==> src/rtl/spi_master.sv <==
// spi_master: SPI mode-0 master, one BUFFER_SIZE-bit frame per start request.
//   MSB first. MOSI is shifted out of tx_shift; MISO is shifted into rx_shift.
//   A received frame is committed to rx_data only if its top 32 bits equal MSGID.
//   Otherwise rx_err pulses instead.
//
// Ports
//   clk       system clock
//   rst_n     synchronous reset, active low
//   start     frame request, accepted only while busy=0; tx_data latched then
//   tx_data   frame to transmit
//   rx_data   last frame received with a matching MSGID
//   rx_valid  1-cycle pulse, rx_data updated
//   rx_err    1-cycle pulse, frame ended with MSGID mismatch
//   busy      high from the accepting cycle until IDLE is re-entered
//   SPI_SCK   serial clock (idles low)
//   SPI_SSEL  chip select (active low)
//   SPI_MOSI  serial data out
//   SPI_MISO  serial data in (sampled directly on clk)
module spi_master #(
  parameter int          BUFFER_SIZE = 64,
  parameter logic [31:0] MSGID       = 32'h74697277,
  parameter int          CLK_DIV     = 4,
  parameter int          CS_SETUP    = 4,
  parameter int          CS_HOLD     = 4,
  parameter int          CS_IDLE     = 8
) (
  input  logic                   clk,
  input  logic                   rst_n,
  input  logic                   start,
  input  logic [BUFFER_SIZE-1:0] tx_data,
  output logic [BUFFER_SIZE-1:0] rx_data,
  output logic                   rx_valid,
  output logic                   rx_err,
  output logic                   busy,
  output logic                   SPI_SCK,
  output logic                   SPI_SSEL,
  output logic                   SPI_MOSI,
  input  logic                   SPI_MISO
);

  localparam int BC_W   = $clog2(BUFFER_SIZE + 1);
  localparam int HC_W   = (CLK_DIV > 2) ? $clog2(CLK_DIV) : 1;
  localparam int WMAX_A = (CS_SETUP > CS_HOLD) ? CS_SETUP : CS_HOLD;
  localparam int WMAX   = (WMAX_A > CS_IDLE) ? WMAX_A : CS_IDLE;
  localparam int WC_W   = $clog2(WMAX + 1);

  localparam logic [HC_W-1:0] HC_LAST    = HC_W'(CLK_DIV - 1);
  localparam logic [BC_W-1:0] BC_LAST    = BC_W'(BUFFER_SIZE);
  localparam logic [WC_W-1:0] SETUP_LAST = WC_W'(CS_SETUP - 1);
  localparam logic [WC_W-1:0] HOLD_LAST  = WC_W'(CS_HOLD - 1);
  // The IDLE cycle itself counts as one SSEL-high cycle, so the gap state
  // lasts CS_IDLE-1 cycles and back-to-back frames see exactly CS_IDLE.
  localparam logic [WC_W-1:0] GAP_LAST   = WC_W'((CS_IDLE >= 2) ? CS_IDLE - 2 : 0);

  localparam logic [2:0] ST_IDLE  = 3'd0;
  localparam logic [2:0] ST_SETUP = 3'd1;
  localparam logic [2:0] ST_XFER  = 3'd2;
  localparam logic [2:0] ST_HOLD  = 3'd3;
  localparam logic [2:0] ST_GAP   = 3'd4;

  logic [2:0]             state;
  logic [HC_W-1:0]        hcnt;
  logic [BC_W-1:0]        bitcnt;
  logic [WC_W-1:0]        wcnt;
  logic [BUFFER_SIZE-1:0] tx_shift;
  logic [BUFFER_SIZE-1:0] rx_shift;

  logic accept;
  logic sck_rise;
  logic sck_fall;

  function automatic logic msgid_match(input logic [31:0] hdr);
    return hdr == MSGID;
  endfunction

  assign accept   = (state == ST_IDLE) && start;
  assign sck_rise = (state == ST_XFER) && (hcnt == HC_LAST) && !SPI_SCK;
  assign sck_fall = (state == ST_XFER) && (hcnt == HC_LAST) && SPI_SCK;

  // Shift registers carry data only and need no reset.
  always_ff @(posedge clk) begin
    if (accept)
      tx_shift <= tx_data;
    else if (sck_fall && (bitcnt != BC_LAST))
      tx_shift <= {tx_shift[BUFFER_SIZE-2:0], 1'b0};
    if (sck_rise)
      rx_shift <= {rx_shift[BUFFER_SIZE-2:0], SPI_MISO};
  end

  always_ff @(posedge clk) begin
    if (!rst_n) begin
      state    <= ST_IDLE;
      hcnt     <= '0;
      bitcnt   <= '0;
      wcnt     <= '0;
      SPI_SCK  <= 1'b0;
      SPI_SSEL <= 1'b1;
      SPI_MOSI <= 1'b0;
      rx_data  <= '0;
      rx_valid <= 1'b0;
      rx_err   <= 1'b0;
      busy     <= 1'b0;
    end else begin
      rx_valid <= 1'b0;
      rx_err   <= 1'b0;
      case (state)
        ST_IDLE: begin
          if (start) begin
            state    <= ST_SETUP;
            busy     <= 1'b1;
            SPI_SSEL <= 1'b0;
            SPI_MOSI <= tx_data[BUFFER_SIZE-1];
            wcnt     <= '0;
          end
        end
        ST_SETUP: begin
          if (wcnt == SETUP_LAST) begin
            state  <= ST_XFER;
            wcnt   <= '0;
            hcnt   <= '0;
            bitcnt <= '0;
          end else begin
            wcnt <= wcnt + 1'b1;
          end
        end
        ST_XFER: begin
          if (hcnt == HC_LAST) begin
            hcnt    <= '0;
            SPI_SCK <= ~SPI_SCK;
            if (!SPI_SCK) begin
              bitcnt <= bitcnt + 1'b1;
            end else if (bitcnt == BC_LAST) begin
              // Last falling edge of the frame.
              SPI_MOSI <= 1'b0;
              state    <= ST_HOLD;
              wcnt     <= '0;
            end else begin
              SPI_MOSI <= tx_shift[BUFFER_SIZE-2];
            end
          end else begin
            hcnt <= hcnt + 1'b1;
          end
        end
        ST_HOLD: begin
          if (wcnt == HOLD_LAST) begin
            SPI_SSEL <= 1'b1;
            wcnt     <= '0;
            if (msgid_match(rx_shift[BUFFER_SIZE-1 -: 32])) begin
              rx_data  <= rx_shift;
              rx_valid <= 1'b1;
            end else begin
              rx_err <= 1'b1;
            end
            if (CS_IDLE > 1) begin
              state <= ST_GAP;
            end else begin
              state <= ST_IDLE;
              busy  <= 1'b0;
            end
          end else begin
            wcnt <= wcnt + 1'b1;
          end
        end
        ST_GAP: begin
          if (wcnt == GAP_LAST) begin
            state <= ST_IDLE;
            busy  <= 1'b0;
            wcnt  <= '0;
          end else begin
            wcnt <= wcnt + 1'b1;
          end
        end
        default: state <= ST_IDLE;
      endcase
    end
  end

endmodule

==> config.mk <==
export PLATFORM = asap7
export DESIGN_NAME = spi_master
export DESIGN_NICKNAME = d
export VERILOG_FILES = /design/src/rtl/spi_master.sv
export SDC_FILE = /design/constraint.sdc
export NUM_CORES = 1
export LEC_CHECK = 0
export ABC_CLOCK_PERIOD_IN_PS = 1029
export BUFFER_PORTS_ARGS = -buffer_cell BUFx2_ASAP7_75t_R
export CAP_MARGIN = 20
export CORE_MARGIN = 1.2
export CORE_UTILIZATION = 62
export CORNER = WC
export CTS_CLUSTER_DIAMETER = 15
export DETAILED_ROUTE_END_ITERATION = 8
export PLACE_DENSITY = 0.91
export SLEW_MARGIN = 20
export SYNTH_ARGS = -nofsm -noshare
export SYNTH_HDL_FRONTEND = slang
export SYNTH_SLANG_ARGS = --single-unit
export TNS_END_PERCENT = 100
==> constraint.sdc <==
# times in ps, capacitances in fF
create_clock -name clk -period 1029 [get_ports clk]
set_input_delay 205.8 -clock clk [delete_from_list [all_inputs] [get_ports clk]]
set_output_delay 205.8 -clock clk [all_outputs]
set_load 2 [all_outputs]
## Yosys cells after proc, flatten, opt, wreduce, memory -nomap -nowiden

Index checks and enable logic that the tools add are counted.
W data, S select, Z words.

| word-level totals | value |
|---|---|
| flip-flop bits (word level) | 213 |
| output and inout bits | 70 |

| operators by class | value |
|---|---|
| reduce and logical (&&, ||, !) cells | 24 |
| muxes and demuxes | 37 |
| add/subtract/negate cells | 3 |
| bitwise gates (word level) | 1 |
| eq/ne operators | 18 |

Operators with widths:

| kind | count |
|---|---|
| $mux W63 | 2 |
| $eq A32 B31 Y1 const B | 1 |
| $mux W4 | 6 |
| $mux W3 | 7 |
| $mux W7 | 3 |
| $pmux W4 S4 | 1 |
| $pmux W3 S5 | 1 |
| $pmux W7 S2 | 1 |
| $ne A2 B2 Y1 const B | 6 |
| $reduce_and A3 Y1 | 4 |
| $mux W1 | 10 |
| $reduce_bool A2 Y1 | 5 |
| $reduce_and A4 Y1 | 2 |
| $add A7 B1 Y7 const B | 1 |
| $eq A7 B7 Y1 const B | 1 |
| $ne A7 B7 Y1 const B | 1 |
| $reduce_and A7 Y1 | 1 |
| $eq A3 B2 Y1 const B | 2 |
| $pmux W1 S2 | 3 |
| $logic_and A1 B1 Y1 | 5 |
| $reduce_and A5 Y1 | 1 |
| $add A4 B1 Y4 const B | 1 |
| $eq A4 B2 Y1 const B | 1 |
| $eq A4 B3 Y1 const B | 1 |
| other kinds (13) | 16 |

## Logic depth before layout (Yosys ltp)

Gate-level depths: netlist of the first run.

| logic depth | value |
|---|---|
| depth after elaboration | 6 |
| depth in mapped cells | 9 |
| mapped depth without buffers | 6 |

## Least setup slack after synthesis of the first run

No wires, ideal clock.

| path | value |
|---|---|
| kind | input to register |
| start point | input port start |
| end point | register tx_shift[17] |
| stages on the path | 7 |
| path buffers | 2 |
| setup time | 10.2 ps |
| path slack | 490.1 ps |
| data arrival time | 528.7 ps |
| required time | 1018.8 ps |
| cell sequence | AND3x1 > AND2x2 > OR2x2 > BUFx2 > BUFx2 > NOR2x1 > AO221x1 |

| between the ends | value |
|---|---|
| word-level cells in the longest chain between the ends | 2 |

RTL lines:

| what | RTL line | source |
|---|---|---|
| start, declared | 29 | `input logic start,` |
| $logic_and A1 B1 Y1 * | 76 | `assign accept = (state == ST_IDLE) && start;` |
| $mux W63 / $reduce_bool A2 Y1 (equally long branches) | n/a |  |
| end signal, assigned | 83 | `tx_shift <= tx_data;` |
| end signal, assigned | 85 | `tx_shift <= {tx_shift[BUFFER_SIZE-2:0], 1'b0};` |
| end, declared | 65 | `logic [BUFFER_SIZE-1:0] tx_shift;` |

Every way passes the cells marked *; elsewhere a longest branch is shown, timed or not.
A chain may end at the register's enable or synchronous reset.

## Worst setup path in the final report of the first run

| path | value |
|---|---|
| start point | register state[0] |
| end point | register tx_shift[47] |

| between the ends | value |
|---|---|
| word-level cells in the longest chain between the ends | 5 |

RTL lines:

| what | RTL line | source |
|---|---|---|
| start, declared | 61 | `logic [2:0] state;` |
| start signal, assigned | 92 | `state <= ST_IDLE;` |
| start signal, assigned | 109 | `state <= ST_SETUP;` |
| start signal, assigned | 118 | `state <= ST_XFER;` |
| $eq A3 B2 Y1 | 78 | `assign sck_fall = (state == ST_XFER) && (hcnt == HC_LAST) && SPI_SCK;` |
| $logic_and A1 B1 Y1 (2 in series) | 78 |  |
| $logic_and A1 B1 Y1 | 84 | `else if (sck_fall && (bitcnt != BC_LAST))` |
| $reduce_bool A2 Y1 (no source line) | n/a |  |

Parallel ways exist; a longest one is shown, timed or not.

==> flow_summary.toml, run 1 <==
[clock_network]
cts_setup_buffers = 0
cts_buffer_depth = 3
insertion_delay_ps = 145
cts_buffers = 26
cts_tree = "built"
postCtsHoldBufs = 0
cts-root-buf = "BUFx4"
cts_resized = 0
clock-sinks = 213
clkTransAtPathRegs_ps = 24
h-tree-depth = 1

[yosys]
netlist_area_um2 = 130
syn_nets = 1055
ys_warn_count = 1
ys.flop_type = "DFFHQNx1"
synth_seq_cells = 213
synth_cell_type_count = 26
syn_inst = 987
ys_seq_area_share_pct = 47.6
ys_async_sr_fraction_pct = 0
syn_avg_cell_area_um2 = 0.132

[critical_path]
r2r_setup_slack_ps = 328
critical_path.startpoint_type = "flop"
cp_max_fo = 31
arrival_ps = 833
path_class = "reg2reg"
cp.required_ps = 1161
end_kind = "flop"

[sta]
slew_headroom_pct = 23.4
setup_tns_ps = 0
worst_pin_slew_ps = 245
fin_skew_ps = 13.1
setup_violations = 0
drv_slew = 0
timing.final.crit_share_pct = 68.1
finalHoldViolCount = 0
max_freq_mhz = 1430
hold_ws_ps = 82.3
period_needed_ps = 701
rsz0062_at_grt = "false"
fin_ws_ps = 328

[global_routing]
overflow = 0
grt.total_usage_pct = 9.24
grt_pass1_wl_um = 3610
grt_pass1_vias = 7779
grt_max_degree = 70

[power]
power_w = 0.000435
p_leak_nw = 1860
power_density_nw_per_um2 = 3070
vdd_drop_max_uv = 1340

[placed_design]
placed_area_um2 = 135
dp_slack_ps = 272
io_buffers = 137
place.gp.congestion = 0.526
dp_hpwl_um = 1490

[route]
first_pass_iters = 5
via_per_inst = 7.05
drcViolationCount = 0
routed_wirelength_um = 2210
final_antenna_net_count = 0
drt-initial-drc-count = 382
vias = 8365
wl_per_cell_um = 1.86

[die]
die_h_um = 16.9
start_util_pct = 63.2
die_w_um = 16.9
io_pins = 138
core_area_um2 = 206
fp.dieArea_um2 = 286
row_count = 53

[min_path]
hp-class = "reg2reg"

[layout]
drive_gt1_share_pct = 32.6
finalNetCount = 1128
post-route-cell-area_um2 = 142
antennaDiodeCount = 0
multiInputGateArea_um2 = 49.2
syn2layout_area_growth_pct = 8.59
regArea_um2 = 62.1
nFillCells = 955

[outcome]
status = "complete, no violations"

[job]
maxCapViolCount = 0
## metrics by stage
stage / std cells / util, %
6_report: 1186 / 68.7
2_1_floorplan: 987 / -
3_3_place_gp: 1134 / 64.8
3_5_place_dp: 1138 / 65.2
4_1_cts: 1186 / 68.7
5_1_grt: 1186 / 68.7
## sequential cells by signal (all words and copies together), names as in the netlist
| name | count |
|---|---|
| rx_data | 64 |
| rx_shift | 64 |
| tx_shift | 63 |
| bitcnt | 7 |
| wcnt | 4 |
| state | 3 |
| hcnt | 2 |
| SPI_MOSI | 1 |
| SPI_SCK | 1 |
| SPI_SSEL | 1 |
| busy | 1 |
| rx_err | 1 |
| rx_valid | 1 |
## critical path, stage by stage, from the launching register on
cell	delay (ps)
DFFHQNx1	142
AND3x1	75
AND2x2	88
OR2x2	144
BUFx3	129
NOR2x1	40
AO221x1	54
## path summary, 6_finish.rpt
kind,start,end,depth (start not counted)
setup / recovery,state[0]$_SDFFE_PN0P_,tx_shift[47]$_DFFE_PP_,6
hold / removal,rx_shift[45]$_DFFE_PP_,rx_shift[45]$_DFFE_PP_,1
setup reg to reg,state[0]$_SDFFE_PN0P_,tx_shift[47]$_DFFE_PP_,6
hold reg to reg,rx_shift[45]$_DFFE_PP_,rx_shift[45]$_DFFE_PP_,1
## report_power, final
part	internal [W]	switching [W]
clock network	0.0000989	0.0000681
logic	0.0000220	0.0000191
registers	0.000215	0.00000993
## final cells by class
type / count / area share [%]
Timing Repair Buffer: 151 / 8.18
Multi-Input combinational cell: 473 / 34.7
Tap cell: 106 / 2.18
Inverter: 195 / 6.03
Sequential cell: 213 / 43.8
Clock inverter: 1 / 0.0720
Clock buffer: 47 / 4.95
## logic make-up (layout without fill, tap and decap cells)
| kind of cell | after synthesis | after routing | synth area share [%] |
|---|---|---|---|
| buf+inv | 301 | 394 | 14.7 |
| compound gates | 261 | 261 | 22.6 |
| flops | 213 | 213 | 47.6 |
| simple gates | 212 | 212 | 15.1 |
## synthesized netlist by cell type, drive strengths merged, types with 3 or more instances
cell type	count	share of area, %
AND3	29	1.9
AO21	51	3.4
DFFHQN	213	48
OR3	44	3.0
AO221	56	6.3
NOR2	75	5.5
AND5	5	0.45
INV	195	6.5
OR2	5	0.34
AO32	3	0.27
BUF	106	8.1
OA21	81	6.3
AND4	6	0.47
AND2	9	0.60
OAI21	5	0.45
AOI21	18	1.6
OA211	45	4.0
OR4	11	0.86
NAND2	25	1.7
## placed cells by master (no fill, tap or decap), types with 5 or more instances in the layout
cell / instances
OA211x2: 45
AND4x1: 6
INVx1: 194
BUFx2: 151
AO221x1: 56
BUFx10: 5
AND2x2: 9
AO21x1: 51
AND3x1: 29
AOI21x1: 18
BUFx4f: 9
AND5x1: 5
BUFx8: 23
DFFHQNx1: 212
OA21x2: 81
OR4x1: 11
OR3x1: 44
NOR2x2: 11
NAND2x1: 25
OAI21x1: 5
OR2x2: 5
NOR2x1: 64
## per-layer routing
layer	part of all wire [%]	vias to the layer above	routed length [um]	GRT usage [%]
M1	-	3377	-	-
M3	46	457	1020	17.5
M7	0	-	0	0
M5	4.9	0	109	2.88
M2	38	4416	843	22.4
M4	11	115	233	2.46
M6	0	0	0	0
Power figures use the tool's default switching activity.
==> run 2: changes to the inputs <==
--- a/config.mk
+++ b/config.mk
@@ -5,15 +5,15 @@
 export SDC_FILE = /design/constraint.sdc
 export NUM_CORES = 1
 export LEC_CHECK = 0
-export ABC_CLOCK_PERIOD_IN_PS = 1029
+export ABC_CLOCK_PERIOD_IN_PS = 720
 export BUFFER_PORTS_ARGS = -buffer_cell BUFx2_ASAP7_75t_R
 export CAP_MARGIN = 20
 export CORE_MARGIN = 1.2
-export CORE_UTILIZATION = 62
+export CORE_UTILIZATION = 58
 export CORNER = WC
 export CTS_CLUSTER_DIAMETER = 15
 export DETAILED_ROUTE_END_ITERATION = 8
-export PLACE_DENSITY = 0.91
+export PLACE_DENSITY = 0.87
 export SLEW_MARGIN = 20
 export SYNTH_ARGS = -nofsm -noshare
 export SYNTH_HDL_FRONTEND = slang
==> constraint.sdc (replaced) <==
# times in ps, capacitances in fF
create_clock -name clk -period 720 [get_ports clk]
set_input_delay 144 -clock clk [delete_from_list [all_inputs] [get_ports clk]]
set_output_delay 144 -clock clk [all_outputs]
set_load 2 [all_outputs]
==> run 2 against run 1 <==
Worst setup slack got worse by 210 ps. Register-to-register slack got worse by 210 ps. Largest cell class unchanged. Sequential share of layout area fell by 0.20 points. Count of clock-buffer cells in the layout fell by 1. Total power rose by 41%. First-iteration DRC count fell by 14%.
==> flow_summary.toml, run 2 (synthesis results as in run 1) <==
[outcome]
status = "complete, no violations"

[global_routing]
grt_max_degree = 70
grt_pass1_wl_um = 3550
grt_pass1_vias = 7719
grt.total_usage_pct = 8.54
overflow = 0

[die]
io_pins = 138
row_count = 54
core_area_um2 = 217
start_util_pct = 60.0
fp.dieArea_um2 = 303
die_w_um = 17.4
die_h_um = 17.4

[critical_path]
r2r_start = "state[0]$_SDFFE_PN0P_"
rr_endpoint = "tx_shift[56]$_DFFE_PP_"
cp-startpoint = "state[0]$_SDFFE_PN0P_"
cp_max_fo = 26
critical_path.startpoint_type = "flop"
critical_path.slowest_cell = "DFFHQNx1"
crit_cells = 8
crit_top_cell = "BUFx12"
cp.required_ps = 846
critPathTopFamily = "simple AND/OR/NAND/NOR gates"
path_buf_inv = 3
endpoint = "tx_shift[56]$_DFFE_PP_"
slowest_delay_ps = 134
path_class = "reg2reg"
end_kind = "flop"
r2r_cells = 8
r2r_setup_slack_ps = 115
cp_cell_sequence = "NAND2x1 -> OR2x2 -> NOR3x1 -> BUFx3 -> BUFx12 -> BUFx12 -> OR3x1 -> OA211x2"
arrival_ps = 731

[power]
vdd_drop_max_uv = 1780
clkPwrFrac_pct = 37.6
p_sw_w = 0.000136
combPwrFrac_pct = 9.9
power_density_nw_per_um2 = 4300
power_w = 0.000612
p_leak_nw = 1870
pwr-share-seq_pct = 52.5
switching_share_pct = 22.2
intPower_w = 0.000474

[placed_design]
dp_hpwl_um = 1480
dpl.cell_count = 1143
place.gp.congestion = 0.523
io_buffers = 137

[route]
routed_wirelength_um = 2180
drt-initial-drc-count = 329
via_per_inst = 6.97
final_antenna_net_count = 0
drcViolationCount = 0
first_pass_iters = 6
wl_per_cell_um = 1.82
vias = 8317

[clock_network]
clock-sinks = 213
insertion_delay_ps = 141
cts_buffers = 26
cts_buffer_depth = 3
h-tree-depth = 1
cts_setup_buffers = 0
cts-root-buf = "BUFx4"
clkTransAtPathRegs_ps = 23
postCtsHoldBufs = 0
cts_resized = 0
cts_tree = "built"

[sta]
finalHoldViolCount = 0
period_needed_ps = 605
max_freq_mhz = 1650
setup_tns_ps = 0
fin_skew_ps = 13.1
setup_violations = 0
worst_pin_slew_ps = 204
drv_slew = 0
rsz0062_at_grt = "false"
hold_ws_ps = 40.8
slew_headroom_pct = 36.3
timing.final.crit_share_pct = 84.0

[job]
maxCapViolCount = 0

[layout]
finalNetCount = 1135
fin_util_pct = 65.5
antennaDiodeCount = 0
drive_gt1_share_pct = 33.0
syn2layout_area_growth_pct = 9.09
nFillCells = 1007
layout_commonest_cell = "DFFHQNx1"
reg.largest.list = "rx_data x64, rx_shift x64, tx_shift x63"
layout_common_cells = "DFFHQNx1, INVx1, BUFx2"
post_layout_nonfiller_instances = 1194

[min_path]
hp-class = "in2reg"
==> run 2: changes by cell type in the layout (fill, tap and decap cells not counted) <==
| cell | delta |
|---|---|
| BUFx10 | -2 |
| BUFx12 | +1 |
| BUFx2 | +4 |
| BUFx6f | +2 |
| BUFx8 | +1 |
==> run 2: per-stage QoR <==
step                setup WS, ps  cell area, um^2
finish                       115              142
global route                97.8              142
CTS                          129              141
detailed placement           145              135
global placement             138              134
floorplan                    231              130
==> run 2: how the worst min path moves through the flow <==
| stage | startpoint | to | slack, ps | cells past startpoint |
|---|---|---|---|---|
| 3_3_place_gp | rx_shift[45]$_DFFE_PP_ | rx_shift[45]$_DFFE_PP_ | 81 | 1 |
| 6_report | tx_data[60] | tx_shift[60]$_DFFE_PP_ | 41 | 2 |
| 4_1_cts | tx_data[60] | tx_shift[60]$_DFFE_PP_ | 36 | 2 |
| 3_5_place_dp | rx_data[40]$_SDFFE_PN0P_ | rx_data[40]$_SDFFE_PN0P_ | 81 | 1 |
| 5_1_grt | tx_data[60] | tx_shift[60]$_DFFE_PP_ | 28 | 2 |
| 2_1_floorplan | rx_data[35]$_SDFFE_PN0P_ | rx_data[35]$_SDFFE_PN0P_ | 78 | 1 |
==> run 2: worst register-to-register path: stages, from the launching register on <==
cell	delay, ps
DFFHQNx1	134
NAND2x1	85
OR2x2	63
NOR3x1	26
BUFx3	58
BUFx12	69
BUFx12	51
OR3x1	48
OA211x2	56
==> run 2: power by group through the flow <==
stage	clock network, W	logic, W	registers (W)
finish	0.000230	0.0000607	0.000321
global route	0.000242	0.0000643	0.000322
CTS	0.000232	0.0000603	0.000321
detailed placement	0	0.0000598	0.000330
global placement	0	0.0000590	0.000330
floorplan	0	0.0000529	0.000328
==> run 2: final cells by class <==
type	count	area (um^2)	share of cell area, %
Clock buffer	46	6.78	4.76
Clock inverter	1	0.102	0.0717
Inverter	195	8.54	6.00
Multi-Input combinational cell	473	49.2	34.6
Sequential cell	213	62.1	43.6
Tap cell	108	3.15	2.21
Timing Repair Buffer	158	12.4	8.72
==> run 2: layer usage <==
| metal | routed length [um] | track usage [%] |
|---|---|---|
| M2 | 860 | 21.2 |
| M7 | 0 | 0 |
| M3 | 983 | 15.7 |
| M6 | 0 | 0 |
| M4 | 220 | 2.17 |
| M5 | 115 | 2.83 |
==> run 3: changes to the inputs <==
--- a/config.mk
+++ b/config.mk
@@ -5,7 +5,7 @@
 export SDC_FILE = /design/constraint.sdc
 export NUM_CORES = 1
 export LEC_CHECK = 0
-export ABC_CLOCK_PERIOD_IN_PS = 720
+export ABC_CLOCK_PERIOD_IN_PS = 570
 export BUFFER_PORTS_ARGS = -buffer_cell BUFx2_ASAP7_75t_R
 export CAP_MARGIN = 20
 export CORE_MARGIN = 1.2
==> constraint.sdc (replaced) <==
# times in ps, capacitances in fF
create_clock -name clk -period 570 [get_ports clk]
set_input_delay 114 -clock clk [delete_from_list [all_inputs] [get_ports clk]]
set_output_delay 114 -clock clk [all_outputs]
set_load 2 [all_outputs]
==> run 3 against run 2 <==
Core utilization down 0.12 points. Wire length is 0.83% higher. Sequential share of layout area up 0.080 points. Worst hold slack worse by 30 ps. Design area is 0.18% lower. First-iteration DRC count fell by 1.2%. Clock skew grew 0.64 ps. Largest cell class unchanged.
==> flow_summary.toml, run 3 (synthesis results as in run 1) <==
[die]
core_area_um2 = 217
fp.dieArea_um2 = 303
io_pins = 138
row_count = 54
die_w_um = 17.4
start_util_pct = 60.0
die_h_um = 17.4

[layout]
drive_gt1_share_pct = 33.1
reg.largest.list = "rx_data x64, rx_shift x64, tx_shift x63"
layout_commonest_cell = "DFFHQNx1"
syn2layout_area_growth_pct = 8.88
antennaDiodeCount = 0
post_layout_nonfiller_instances = 1197
layout_common_cells = "DFFHQNx1, INVx1, BUFx2"
finalNetCount = 1139

[power]
vdd_drop_max_uv = 1920
p_leak_nw = 1840
power_w = 0.000762
power_density_nw_per_um2 = 5360

[route]
wl_per_cell_um = 1.84
final_antenna_net_count = 0
first_pass_iters = 4
routed_wirelength_um = 2200
drcViolationCount = 0
drt-initial-drc-count = 325
vias = 8376
via_per_inst = 7.00

[sta]
setup_violations = 0
rsz0062_at_grt = "false"
finalHoldViolCount = 0
period_needed_ps = 538
max_freq_mhz = 1860
timing.final.crit_share_pct = 94.4
drv_slew = 0
slew_headroom_pct = 38.6
setup_tns_ps = 0
fin_skew_ps = 13.7
worst_pin_slew_ps = 196

[placed_design]
place.gp.congestion = 0.542
dpl.cell_count = 1148
dp_hpwl_um = 1480
io_buffers = 137

[outcome]
status = "complete, no violations"

[critical_path]
cp.required_ps = 456
arrival_ps = 424
slowest_delay_ps = 103
critical_path.slowest_cell = "DFFHQNx2"
r2r_cells = 8
cp_max_fo = 53
critical_path.startpoint_type = "flop"
end_kind = "primary output"
path_buf_inv = 3
r2r_setup_slack_ps = 51
critPathTopFamily = "buffers and inverters"
r2r_start = "rx_shift[45]$_DFFE_PP_"
rr_endpoint = "rx_data[50]$_SDFFE_PN0P_"
path_class = "reg2out"
cp_cell_sequence = "BUFx4f -> INVx1 -> BUFx2"

[global_routing]
grt_pass1_wl_um = 3570
overflow = 0
grt.total_usage_pct = 8.61
grt_max_degree = 70
grt_pass1_vias = 7684

[clock_network]
clkTransAtPathRegs_ps = 24
h-tree-depth = 1
cts_setup_buffers = 0
insertion_delay_ps = 146
cts_buffer_depth = 3
clock-sinks = 213
cts-root-buf = "BUFx4"
cts_buffers = 26
cts_tree = "built"

[min_path]
worstHoldPathCells = 2
hold_end = "tx_shift[10]$_DFFE_PP_"
hp-class = "in2reg"
hp-start = "tx_data[10]"

[job]
maxCapViolCount = 0
-- run 3: cell type report --
cell class	instances	area (um^2)
clock inverters	3	0.525
inverters	195	8.54
well taps	108	3.15
clock buffers	43	6.18
multi-input cells	473	49.2
repair buffers	162	12.3
flip-flops and latches	213	62.1
fillers	1002	75.2
-- run 3: metal layers --
layer,part of all wire [%],track usage [%],wire [um],up-vias
M1,-,-,-,3397
M2,41,21.6,897,4355
M3,44,15.7,970,518
M4,10,2.24,223,106
M5,4.8,2.75,105,0
M6,0,0,0,0
M7,0,0,0,-
-- run 3: stage by stage --
stage	cell area, um^2	util [%]	setup slack [ps]	hold slack, ps
CTS	142	65.3	3.03	1.09
global route	142	65.4	5.40	0.653
finish	142	65.4	32.2	10.5
global placement	135	62.2	67.6	80.9
detailed placement	135	62.2	60.9	80.8
floorplan	130	-	80.6	77.8
-- run 3: power by group --
| group | leakage [nW] | switching (W) | total [W] | internal (W) |
|---|---|---|---|---|
| clock network | 116 | 0.000123 | 0.000280 | 0.000156 |
| registers | 590 | 0.0000170 | 0.000405 | 0.000388 |
| logic | 1140 | 0.0000351 | 0.0000771 | 0.0000409 |
-- run 3: how the worst max path moves through the flow --
stage / startpoint / endpoint / slack, ps / depth (start not counted)
global route: SPI_SCK$_SDFFE_PN0P_ / SPI_SCK / 5 / 3
CTS: SPI_SCK$_SDFFE_PN0P_ / SPI_SCK / 3 / 3
detailed placement: rx_shift[45]$_DFFE_PP_ / rx_data[40]$_SDFFE_PN0P_ / 61 / 8
global placement: rx_shift[45]$_DFFE_PP_ / rx_data[40]$_SDFFE_PN0P_ / 68 / 8
floorplan: rx_shift[45]$_DFFE_PP_ / rx_data[13]$_SDFFE_PN0P_ / 81 / 9
finish: SPI_SCK$_SDFFE_PN0P_ / SPI_SCK / 32 / 3
-- run 3: what timing repair did --
action | in CTS | in global routing
endpoints found under the setup margin | 0 | 1
hold endpoints to repair | 0 | 3
hold buffers | 0 | 3
gates resized for setup | 0 | 2
